[src/rtl/uart_channel_buffer_pkg.sv]
// Shared definitions for the UART channel buffer: TX FSM encodings and FIFO pointer sizing.
package uart_channel_buffer_pkg;

  localparam logic [2:0] ST_IDLE      = 3'd0;
  localparam logic [2:0] ST_ISSUE     = 3'd1;
  localparam logic [2:0] ST_WAIT_BUSY = 3'd2;
  localparam logic [2:0] ST_WAIT_DONE = 3'd3;
  localparam logic [2:0] ST_GAP       = 3'd4;

  // One extra pointer bit distinguishes full from empty when the low bits match.
  function automatic int ptr_w(input int depth);
    return $clog2(depth) + 1;
  endfunction

endpackage

[src/rtl/uart_channel_buffer_sync_fifo.sv]
// Synchronous FIFO with first-word-fall-through head; push when full and pop when empty are ignored.
module sync_fifo
  import uart_channel_buffer_pkg::*;
#(
  parameter int WIDTH = 8,
  parameter int DEPTH = 16
) (
  input  logic                     clk,
  input  logic                     rst,
  input  logic                     push,
  input  logic                     pop,
  input  logic [WIDTH-1:0]         wdata,
  output logic                     full,
  output logic                     empty,
  output logic [$clog2(DEPTH):0]   count,
  output logic [WIDTH-1:0]         head
);

  localparam int AW = $clog2(DEPTH);
  localparam int PW = ptr_w(DEPTH);

  logic [PW-1:0]    wr_ptr_q, wr_ptr_d;
  logic [PW-1:0]    rd_ptr_q, rd_ptr_d;
  logic [WIDTH-1:0] mem_q [DEPTH];
  logic             do_push, do_pop;

  always_comb begin
    full     = (wr_ptr_q[AW] != rd_ptr_q[AW]) && (wr_ptr_q[AW-1:0] == rd_ptr_q[AW-1:0]);
    empty    = (wr_ptr_q == rd_ptr_q);
    count    = wr_ptr_q - rd_ptr_q;
    head     = mem_q[rd_ptr_q[AW-1:0]];
    // Fullness is judged at the start of the cycle, so a same-cycle pop never frees room.
    do_push  = push && !full;
    do_pop   = pop && !empty;
    wr_ptr_d = wr_ptr_q + PW'(do_push);
    rd_ptr_d = rd_ptr_q + PW'(do_pop);
  end

  always_ff @(posedge clk) begin
    if (rst) begin
      wr_ptr_q <= '0;
      rd_ptr_q <= '0;
    end else begin
      wr_ptr_q <= wr_ptr_d;
      rd_ptr_q <= rd_ptr_d;
    end
  end

  always_ff @(posedge clk) begin
    if (do_push) mem_q[wr_ptr_q[AW-1:0]] <= wdata;
  end

endmodule

[src/rtl/uart_channel_buffer.sv]
// Per-interface UART byte buffer: RX capture FIFO toward the bus, TX queue feeding the controller.
module uart_channel_buffer
  import uart_channel_buffer_pkg::*;
#(
  parameter int NUM_DATA_BITS = 8,
  parameter int FIFO_DEPTH    = 16,
  parameter int TX_GAP_CYCLES = 0
) (
  input  logic                          sys_clk,
  input  logic                          rst,
  input  logic                          rx_new_data,
  input  logic [NUM_DATA_BITS-1:0]      rx_data,
  input  logic                          tx_write_ready,
  output logic                          tx_start,
  output logic [NUM_DATA_BITS-1:0]      tx_data,
  input  logic                          rd_en,
  output logic [NUM_DATA_BITS-1:0]      rd_data,
  output logic                          rx_empty,
  output logic [$clog2(FIFO_DEPTH):0]   rx_count,
  output logic                          rx_overflow,
  input  logic                          wr_en,
  input  logic [NUM_DATA_BITS-1:0]      wr_data,
  output logic                          tx_full,
  output logic                          tx_busy,
  output logic                          tx_overflow,
  input  logic                          clear_flags
);

  localparam int GW = (TX_GAP_CYCLES > 1) ? $clog2(TX_GAP_CYCLES) : 1;

  logic                         rx_new_q, rx_new_d;
  logic                         rx_ovf_q, rx_ovf_d;
  logic                         tx_ovf_q, tx_ovf_d;
  logic [2:0]                   state_q, state_d;
  logic [GW-1:0]                gap_q, gap_d;
  logic [NUM_DATA_BITS-1:0]     tx_data_q, tx_data_d;
  logic                         rx_push, rx_full, tx_pop, tx_empty;
  logic [NUM_DATA_BITS-1:0]     tx_head;
  logic [$clog2(FIFO_DEPTH):0]  tx_count;

  assign rx_new_d = rx_new_data;
  assign rx_push  = rx_new_data && !rx_new_q;

  sync_fifo #(.WIDTH(NUM_DATA_BITS), .DEPTH(FIFO_DEPTH)) u_rx_fifo (
    .clk(sys_clk), .rst(rst), .push(rx_push), .pop(rd_en), .wdata(rx_data),
    .full(rx_full), .empty(rx_empty), .count(rx_count), .head(rd_data)
  );

  sync_fifo #(.WIDTH(NUM_DATA_BITS), .DEPTH(FIFO_DEPTH)) u_tx_fifo (
    .clk(sys_clk), .rst(rst), .push(wr_en), .pop(tx_pop), .wdata(wr_data),
    .full(tx_full), .empty(tx_empty), .count(tx_count), .head(tx_head)
  );

  // A fresh overflow in the same cycle as clear_flags wins.
  always_comb begin
    rx_ovf_d = clear_flags ? 1'b0 : rx_ovf_q;
    tx_ovf_d = clear_flags ? 1'b0 : tx_ovf_q;
    if (rx_push && rx_full) rx_ovf_d = 1'b1;
    if (wr_en && tx_full)   tx_ovf_d = 1'b1;
  end

  always_comb begin
    state_d   = state_q;
    gap_d     = gap_q;
    tx_data_d = tx_data_q;
    tx_pop    = 1'b0;
    case (state_q)
      ST_IDLE: if (!tx_empty && tx_write_ready) begin
        tx_pop    = 1'b1;
        tx_data_d = tx_head;
        state_d   = ST_ISSUE;
      end
      ST_ISSUE:     state_d = ST_WAIT_BUSY;
      ST_WAIT_BUSY: if (!tx_write_ready) state_d = ST_WAIT_DONE;
      ST_WAIT_DONE: if (tx_write_ready) begin
        // Loaded with N-1 so GAP occupies exactly TX_GAP_CYCLES cycles.
        if (TX_GAP_CYCLES > 0) begin
          state_d = ST_GAP;
          gap_d   = GW'(TX_GAP_CYCLES - 1);
        end else begin
          state_d = ST_IDLE;
        end
      end
      ST_GAP: if (gap_q == '0) state_d = ST_IDLE;
              else             gap_d   = gap_q - 1'b1;
      default: state_d = ST_IDLE;
    endcase
  end

  always_ff @(posedge sys_clk) begin
    if (rst) begin
      rx_new_q  <= 1'b0;
      rx_ovf_q  <= 1'b0;
      tx_ovf_q  <= 1'b0;
      state_q   <= ST_IDLE;
      gap_q     <= '0;
      tx_data_q <= '0;
    end else begin
      rx_new_q  <= rx_new_d;
      rx_ovf_q  <= rx_ovf_d;
      tx_ovf_q  <= tx_ovf_d;
      state_q   <= state_d;
      gap_q     <= gap_d;
      tx_data_q <= tx_data_d;
    end
  end

  assign tx_start    = (state_q == ST_ISSUE);
  assign tx_data     = tx_data_q;
  assign tx_busy     = (state_q != ST_IDLE) || (tx_count != '0);
  assign rx_overflow = rx_ovf_q;
  assign tx_overflow = tx_ovf_q;

endmodule

[config.mk]
export PLATFORM = ihp-sg13g2
export DESIGN_NAME = uart_channel_buffer
export DESIGN_NICKNAME = d
export VERILOG_FILES = /design/src/rtl/uart_channel_buffer_pkg.sv /design/src/rtl/uart_channel_buffer_sync_fifo.sv /design/src/rtl/uart_channel_buffer.sv
export SDC_FILE = /design/constraint.sdc
export NUM_CORES = 1
export LEC_CHECK = 0
export ABC_AREA = 1
export BUFFER_PORTS_ARGS = -buffer_cell sg13g2_buf_2
export CAP_MARGIN = 0
export CORE_ASPECT_RATIO = 0.9
export CORE_UTILIZATION = 60
export DETAILED_ROUTE_END_ITERATION = 16
export PLACE_DENSITY = 0.84
export SYNTH_ARGS = -nofsm -noshare
export SYNTH_HDL_FRONTEND = slang
export SYNTH_SLANG_ARGS = --single-unit
[constraint.sdc]
create_clock -name sys_clk -period 1.75 [get_ports sys_clk]
set_clock_uncertainty 0.05 [all_clocks]
set_input_delay 0.0875 -clock sys_clk [delete_from_list [all_inputs] [get_ports sys_clk]]
set_output_delay 0.0875 -clock sys_clk [all_outputs]
set_load 0.01 [all_outputs]
==> impl_metrics.tcl, run 1 <==
set metrics [dict create \
    synthMuxAreaShare_pct 0 \
    fin_nets 2126 \
    leakagePower_uw 0.889 \
    root_buffer "buf_8" \
    synthSimpleGateAreaFrac_pct 18.6 \
    relSlewSlack_pct 86.0 \
    vias 12492 \
    yosys.area.top_type "dfrbpq_1" \
    hpwl_um 39600 \
    wl_um 52300 \
    finalSetupViolations 0 \
    ys_types 25 \
    dieArea_um2 58500 \
    crit_type "reg -> reg" \
    avgSynthCellArea_um2 15.7 \
    synth-xor-area-share_pct 0.792 \
    antenna_found_initial 0 \
    synth_comb_area_leader "simple AND/OR/NAND/NOR gates" \
    crit_path_end_kind "flop" \
    critPathMaxFanout 8 \
    synth_flop_cell "dfrbpq_1" \
    drc 0 \
    insertion_delay_ps 310 \
    ys_seq_area_share_pct 55.2 \
    final_util_pct 73.4 \
    coreArea_um2 41900 \
    drv_slew 0 \
    clkTransAtPathRegs_ps 30 \
    ant_nets 0 \
    rows 51 \
    finalHoldViolations 0 \
    diodes 0 \
    syn_to_final_growth_pct 19.9 \
    nWellTaps 0 \
    clk_path_buf_depth 3 \
    worst_path_largest_cell_delay_ps 260 \
    synth_cells 1631 \
    tritoncts.num_buffers 46 \
    start_util_pct 61.2 \
    cts.sinks 289 \
    maxCapViolations 0 \
    die-width_um 253 \
    portBuffers 49 \
    grt_pass1_vias 12196 \
    place_congestion 0.503 \
    status "finished, final reports clean" \
    slowest_stage "dfrbpq_1" \
    ir_worst_vdd_mv 10.2 \
    total_power_uw 16900 \
    cpLargestDelayFamily "buffers and inverters" \
    ys_top_cells_by_area "dfrbpq_1 55%, o21ai_1 13%, nand2_1 9.0%" \
    r2r_cells 9 \
    dieHeight_um 231 \
    crit_chain "buf_2 > buf_1 > buf_2 > a21oi_1 > o21ai_1 > nand3_1 > nand3_1 > nand3_1 > a21oi_1" \
    grt_max_degree 9 \
    synth_common_cells "368 x o21ai_1, 317 x nand2_1, 289 x dfrbpq_1, 133 x inv_1" \
    tightest_slew_ps 350 \
    cp_data_arrival_time_ps 1770 \
    cp.depth 9 \
    required_ps 1870 \
    grt_pass1_wl_um 81800 \
    drv_fanout 0 \
    crit_buf_inv 3 \
    ioPinCount 50 \
    finalCritPeriodShare_pct 94.1 \
    max_clock_freq_ghz 0.607 \
    overflow 0 \
    power_density_nw_per_um2 551 \
    cts_tree "done" \
    post_drt_via_cell_ratio 5.93 \
    min_period_ps 1650 \
    first_pass_iters 5 \
    drive_gt1_share_pct 8.93 \
    synth_compound_gate_area_share_pct 17.5 \
    yosys_warnings 1 \
    post-synth-top-area-fraction_pct 55.2 \
    synth_area_um2 25700 \
    synth_most_common_cell "o21ai_1" \
    rsz0062_at_grt "yes" \
    min_path_cells 3 \
    hold_path_class "in -> reg" \
    critPathLaunchType "flop" \
    avgRoutedWirePerCell_um 24.8 \
    htreeDepth 3 \
    timing.critical_path.mode_cell "nand3_1" \
    drtIter0Drc 940 \
    synth_seq_cells 289 \
    track_usage_pct 11.6 \
]
-- path summary, 6_finish.rpt --
kind | from | to | slack [ps]
worst max register to register | u_tx_fifo.rd_ptr_q[2] | tx_data[7] | 100
worst min register to register | u_tx_fifo.mem_q[9][4] | u_tx_fifo.mem_q[9][4] | 230
worst max-delay path | u_tx_fifo.rd_ptr_q[2] | tx_data[7] | 100
worst min-delay path | wr_data[1] | u_tx_fifo.mem_q[15][1] | 50
-- repair_timing --
action                     CTS  global route
setup endpoints to repair    8            28
resized for setup           14            23
hold endpoints to repair    16             0
pin swaps                    0             3
hold buffers                15             0
setup buffers                0             6
-- worst min-delay path: cells and delay by family --
family / cells / cell delay [ps]
buffers and inverters: 2 / 180
AO/OA/AOI/OAI: 1 / 100
-- flip-flops by register name (all words and copies together), names as in the netlist --
| signal | cells |
|---|---|
| u_tx_fifo.rd_ptr_q | 5 |
| rx_new_q | 1 |
| u_rx_fifo.rd_ptr_q | 5 |
| u_rx_fifo.mem_q | 128 |
| rx_overflow | 1 |
| tx_data | 8 |
| tx_overflow | 1 |
| u_tx_fifo.wr_ptr_q | 5 |
| state_q | 2 |
| u_tx_fifo.mem_q | 128 |
| u_rx_fifo.wr_ptr_q | 5 |
-- cell families after synthesis --
family                    after synthesis
AOI/OAI and AO/OA                     493
buffers and inverters                 251
xor gates and xnor gates               14
other                                   1
DFF                                   289
and+or+nand+nor                       583
-- cells in the final DEF (no fill, tap or decap), types with 5 or more instances in the layout --
cell           netlist  routed
nand2b_1            39      39
nor2_2               7       7
inv_1              133     131
nand2_2             35      35
tiehi                1     289
nor3_1              15      15
buf_16               0      41
buf_4               39       9
dfrbpq_1           289     288
xnor2_1             12      12
dlygate4sd3_1        0      15
nand2_1            317     317
buf_1               67     151
nand3_1            117     117
a21oi_1            117     117
buf_8               11      13
nor2b_1             11      11
nor2_1              33      33
o21ai_1            368     368
buf_2                0      74
a22oi_1              5       5
-- per-layer routing --
metal	GRT usage, %	up-vias	routed length [µm]
Metal1	-	6278	-
Metal2	27.2	5767	25300
Metal3	19.9	439	24700
Metal4	0.0887	8	2260
Metal5	0.0293	-	26
-- metrics by stage --
step / hold WS (ps) / setup slack [ps] / TNS, ps / std cells / area [µm²]
detailed placement: 205 / 108 / 0 / 2034 / 28300
floorplan: 129 / 473 / 0 / 1919 / 27800
global route: 13.2 / -16.5 / -37.1 / 2106 / 30800
global placement: 197 / 145 / 0 / 2034 / 28300
CTS: 19.7 / 33.1 / 0 / 2100 / 30600
finish: 45.9 / 104 / 0 / 2106 / 30800
-- report_power, final --
group	internal, µW	switching (µW)	total, µW
Combinational	505	907	1410
Sequential	9630	192	9820
Clock	3770	1950	5720
-- cell type report --
| type | count | area, µm² |
|---|---|---|
| Timing Repair Buffer | 253 | 2240 |
| Fill cell | 1841 | 11200 |
| Tie cell | 289 | 2100 |
| Clock inverter | 1 | 5.44 |
| Clock buffer | 50 | 2070 |
| Multi-Input combinational cell | 1090 | 9460 |
| Sequential cell | 289 | 14200 |
| Inverter | 134 | 737 |
(Power assumes the default switching activity.)
==> inputs of run 2 (changes only) <==
--- a/config.mk
+++ b/config.mk
@@ -7,11 +7,11 @@
 export LEC_CHECK = 0
 export ABC_AREA = 1
 export BUFFER_PORTS_ARGS = -buffer_cell sg13g2_buf_2
-export CAP_MARGIN = 0
 export CORE_ASPECT_RATIO = 0.9
 export CORE_UTILIZATION = 60
 export DETAILED_ROUTE_END_ITERATION = 16
 export PLACE_DENSITY = 0.84
+export RECOVER_POWER = 50
 export SYNTH_ARGS = -nofsm -noshare
 export SYNTH_HDL_FRONTEND = slang
 export SYNTH_SLANG_ARGS = --single-unit
==> impl_metrics.tcl, run 2 (same netlist as run 1, synthesis figures left out) <==
set metrics [dict create \
    status "finished, final reports clean" \
    syn_to_final_growth_pct 19.8 \
    grt_pass1_wl_um 81800 \
    r2r_slack_ps 100 \
    post_drt_via_cell_ratio 5.90 \
    clkTransAtPathRegs_ps 30 \
    drv_slew 0 \
    drv_fanout 0 \
    tritoncts.num_buffers 46 \
    power_density_nw_per_um2 551 \
    holdPathEnd "u_tx_fifo.mem_q[15][1]" \
    grt_max_degree 9 \
    min_path_cells 3 \
    hp-start "wr_data[1]" \
    antenna_found_initial 0 \
    relSlewSlack_pct 85.3 \
    max_clock_freq_ghz 0.608 \
    drive_gt1_share_pct 8.21 \
    crit-reg2reg-launch "u_rx_fifo.wr_ptr_q[2]" \
    mostFrequentLayoutCells "368 x o21ai_1, 318 x nand2_1, 289 x tiehi, 288 x dfrbpq_1, 164 x buf_1" \
    fin_ws_ps 105 \
    hold_path_class "in -> reg" \
    hpwl_um 39600 \
    finalHoldViolations 0 \
    critPathMaxFanout 7 \
    portBuffers 49 \
    diodes 0 \
    avgRoutedWirePerCell_um 24.9 \
    first_pass_iters 5 \
    crit_path_end_kind "flop" \
    r2r_cells 9 \
    htreeDepth 3 \
    crit_type "reg -> reg" \
    clk_path_buf_depth 3 \
    insertion_delay_ps 310 \
    required_ps 1870 \
    min_period_ps 1650 \
    place_congestion 0.503 \
    ir_worst_vdd_mv 10.3 \
    overflow 0 \
    vias 12425 \
    r2r-end "u_rx_fifo.mem_q[14][4]" \
    root_buffer "buf_8" \
    dieArea_um2 58500 \
    track_usage_pct 11.6 \
    tightest_slew_ps 369 \
    finalCritPeriodShare_pct 94.0 \
    die-width_um 253 \
    grt_pass1_vias 12196 \
    fin_nets 2126 \
    finalSetupViolations 0 \
    wl_um 52400 \
    drc 0 \
    nWellTaps 0 \
    dieHeight_um 231 \
    pre_cts_slack_ps 108 \
    fin_setup_tns_ps 0 \
    rsz0062_at_grt "yes" \
    start_util_pct 61.2 \
    route.top_layer_used "Metal5" \
    coreArea_um2 41900 \
    cp_data_arrival_time_ps 1760 \
    cts_tree "done" \
    maxCapViolations 0 \
    cts.sinks 289 \
    drtIter0Drc 858 \
    layout_commonest_cell "o21ai_1" \
    leakagePower_uw 0.889 \
    rows 51 \
    wl_metal2_um 25600 \
    ioPinCount 50 \
    critPathLaunchType "flop" \
    metal3WireLength_um 24600 \
    ant_nets 0 \
    metal4_length_um 2160 \
]
## run 2: cell count changes in the layout (fill, tap and decap cells not counted)
cell,delta
buf_2,-13
nand2_2,-1
nand2_1,+1
buf_1,+13
nor2_2,-1
nor2_1,+1
## run 2: timing repair
| action | 4_1_cts | 5_1_grt |
|---|---|---|
| setup buffers | 0 | 6 |
| setup endpoints to repair | 8 | 28 |
| hold buffers | 15 | 0 |
| resized for setup | 14 | 23 |
| pin swaps | 0 | 3 |
| hold endpoints to repair | 16 | 0 |
## run 2: worst max-delay path, stage by stage, from the launching register on
cell,delay (ps)
dfrbpq_1,240
xnor2_1,130
nand2_1,80
nor2_1,80
nand2_2,50
nand2_1,110
nor3_2,280
nand2_2,210
buf_1,160
o21ai_1,110
## run 2: power by group
part / switching, µW / internal (µW) / total, µW
clock: 1950 / 3770 / 5720
combinational: 914 / 499 / 1410
sequential: 192 / 9630 / 9820
## run 2: routing by layer
metal   GRT usage (%)  vias up
Metal5         0.0293        -
Metal4         0.0887        6
Metal3           19.9      445
Metal2           27.2     5698
Metal1              -     6276
## run 2: how the worst max path moves through the flow
stage                          startpoint                      to  slack, ps  depth (start not counted)
floorplan           u_tx_fifo.wr_ptr_q[1]  u_tx_fifo.mem_q[15][5]        470                         13
global placement    u_rx_fifo.rd_ptr_q[2]              rd_data[3]        150                         10
detailed placement  u_rx_fifo.rd_ptr_q[2]              rd_data[1]        110                         10
CTS                 u_rx_fifo.rd_ptr_q[2]              rd_data[1]         30                         10
global route        u_rx_fifo.rd_ptr_q[0]              rd_data[1]        -20                          9
finish              u_rx_fifo.wr_ptr_q[2]  u_rx_fifo.mem_q[14][4]        100                          9
## run 2: final cells by class
cell class / count / area (µm²)
flip-flops and latches: 289 / 14200
repair buffers: 253 / 2210
clock inverters: 1 / 5.44
multi-input cells: 1090 / 9450
tie cells: 289 / 2100
inverters: 134 / 737
clock buffers: 50 / 2070
fillers: 1850 / 11200
## run 2: metrics by stage
stage          hold WS, ps  std cells  total power [µW]  utilization (%)  area [µm²]
6_report              46.5       2106             16900             73.3       30700
5_1_grt               13.2       2106             17400             73.3       30700
3_5_place_dp           205       2034             11200             67.4       28300
2_1_floorplan          129       1919             10700                -       27800
4_1_cts               19.7       2100             16900             73.0       30600
3_3_place_gp           197       2034             11100             67.4       28300
==> inputs of run 3 (changes only) <==
--- a/config.mk
+++ b/config.mk
@@ -7,7 +7,7 @@
 export LEC_CHECK = 0
 export ABC_AREA = 1
 export BUFFER_PORTS_ARGS = -buffer_cell sg13g2_buf_2
-export CORE_ASPECT_RATIO = 0.9
+export CORE_ASPECT_RATIO = 2
 export CORE_UTILIZATION = 60
 export DETAILED_ROUTE_END_ITERATION = 16
 export PLACE_DENSITY = 0.84
==> impl_metrics.tcl, run 3 (same netlist as run 1, synthesis figures left out) <==
set metrics [dict create \
    status "finished, final reports clean" \
    hpwl_um 41500 \
    timing.critical_path.mode_cell "nand2_2" \
    fin_nets 2126 \
    crit_chain "xnor2_1 > nand2_2 > nor2_1 > nand2_2 > nand2_1 > nor3_2 > nand2_2 > buf_1 > o21ai_1" \
    ir_worst_vdd_mv 9.61 \
    drc 0 \
    htreeDepth 3 \
    holdPathEnd "u_tx_fifo.mem_q[0][1]" \
    hp-start "wr_data[1]" \
    drive_gt1_share_pct 7.55 \
    first_pass_iters 5 \
    grt_pass1_vias 11602 \
    dieArea_um2 59400 \
    crit_path_end_kind "flop" \
    finalCritPeriodShare_pct 92.8 \
    avgRoutedWirePerCell_um 25.4 \
    ioPinCount 50 \
    min_period_ps 1620 \
    r2r_slack_ps 130 \
    power_density_nw_per_um2 563 \
    drv_fanout 0 \
    r2r-end "u_rx_fifo.mem_q[10][1]" \
    tritoncts.num_buffers 46 \
    rows 77 \
    cts.sinks 289 \
    nWellTaps 0 \
    antenna_found_initial 0 \
    mostFrequentLayoutCells "368 x o21ai_1, 325 x nand2_1, 289 x tiehi, 288 x dfrbpq_1, 179 x buf_1" \
    crit_type "reg -> reg" \
    crit-reg2reg-launch "u_rx_fifo.wr_ptr_q[1]" \
    fin_ws_ps 126 \
    max_clock_freq_ghz 0.616 \
    leakagePower_uw 0.911 \
    root_buffer "buf_16" \
    finalSetupViolations 0 \
    dieHeight_um 327 \
    diodes 0 \
    hold_path_class "in -> reg" \
    cts_tree "done" \
    drtIter0Drc 1261 \
    tightest_slew_ps 394 \
    min_path_cells 3 \
    post_drt_via_cell_ratio 6.09 \
    maxCapViolations 0 \
    finalHoldViolations 0 \
    die-width_um 181 \
    r2r_cells 9 \
    ant_nets 0 \
    coreArea_um2 42500 \
    cp_data_arrival_time_ps 1690 \
    slowest_stage "nor3_2" \
    worst_path_largest_cell_delay_ps 250 \
    grt_pass1_wl_um 81300 \
    insertion_delay_ps 260 \
    rsz0062_at_grt "no" \
    pre_cts_slack_ps 99.7 \
    place_congestion 0.499 \
    fin_setup_tns_ps 0 \
    required_ps 1820 \
    relSlewSlack_pct 84.3 \
    critPathLaunchType "flop" \
    vias 12832 \
    grt_max_degree 9 \
    clk_path_buf_depth 3 \
    portBuffers 49 \
    start_util_pct 60.4 \
    drv_slew 0 \
    overflow 0 \
    layout_commonest_cell "o21ai_1" \
    track_usage_pct 11.9 \
    clkTransAtPathRegs_ps 20 \
    wl_um 53500 \
    critPathMaxFanout 8 \
    syn_to_final_growth_pct 20.0 \
]
-- run 3: cell types whose count changed in the layout (fill, tap and decap cells not counted), moves of 4 or more --
cell | before | now
buf_1 | 164 | 179
buf_8 | 13 | 0
buf_16 | 41 | 50
dlygate4sd3_1 | 15 | 7
buf_2 | 61 | 54
nand2_1 | 318 | 325
nand2_2 | 34 | 27
buf_4 | 9 | 13
-- run 3: critical path: cells and delay by family (launching register included) --
| kind | cells | cell delay (ps) |
|---|---|---|
| XOR/XNOR | 1 | 160 |
| AO/OA/AOI/OAI | 1 | 140 |
| buffers and inverters | 1 | 210 |
| AND/OR/NAND/NOR | 6 | 690 |
| flip-flops | 1 | 230 |
-- run 3: metal layers --
layer	up-vias	routed length, µm	GRT usage, %
Metal3	754	16000	12.2
Metal1	6289	-	-
Metal5	-	23	0
Metal2	5779	31000	36.8
Metal4	10	6460	1.97
-- run 3: worst max-delay path by stage --
stage / slack, ps / cells past startpoint / from / end
after floorplan: 470 / 13 / u_tx_fifo.wr_ptr_q[1] / u_tx_fifo.mem_q[15][5]
after global placement: 190 / 11 / u_tx_fifo.wr_ptr_q[1] / u_tx_fifo.mem_q[11][5]
after detailed placement: 100 / 10 / u_tx_fifo.wr_ptr_q[1] / u_tx_fifo.mem_q[11][6]
after CTS: 10 / 8 / u_rx_fifo.rd_ptr_q[2] / rd_data[5]
after global routing: 1 / 11 / u_tx_fifo.wr_ptr_q[1] / u_tx_fifo.mem_q[14][6]
final: 130 / 9 / u_rx_fifo.wr_ptr_q[1] / u_rx_fifo.mem_q[10][1]
-- run 3: stage by stage --
stage | hold slack, ps | utilization, % | std cells | area [µm²] | power (µW)
finish | 38.1 | 72.5 | 2106 | 30800 | 17300
global route | 28.7 | 72.5 | 2106 | 30800 | 17800
CTS | 13.8 | 72.4 | 2097 | 30700 | 17300
detailed placement | 185 | 66.7 | 2039 | 28300 | 11200
global placement | 186 | 66.7 | 2039 | 28300 | 11200
floorplan | 129 | - | 1919 | 27800 | 10700
-- run 3: layout make-up --
class	count	area (µm²)
flip-flops and latches	289	14200
clock buffers	50	2270
tie cells	289	2100
inverters	134	738
fillers	1937	11700
multi-input cells	1090	9430
repair buffers	253	2090
clock inverters	1	5.44
-- run 3: repair_timing --
action / in CTS / in global routing
gates resized for setup: 12 / 19
pin swaps: 0 / 2
hold buffers: 7 / 0
setup endpoints to repair: 8 / 41
endpoints found under the hold margin: 9 / 0
setup buffers: 0 / 9
-- run 3: report_power, final --
| group | internal (µW) | switching, µW |
|---|---|---|
| combinational | 486 | 897 |
| clock | 4150 | 1990 |
| sequential | 9630 | 191 |
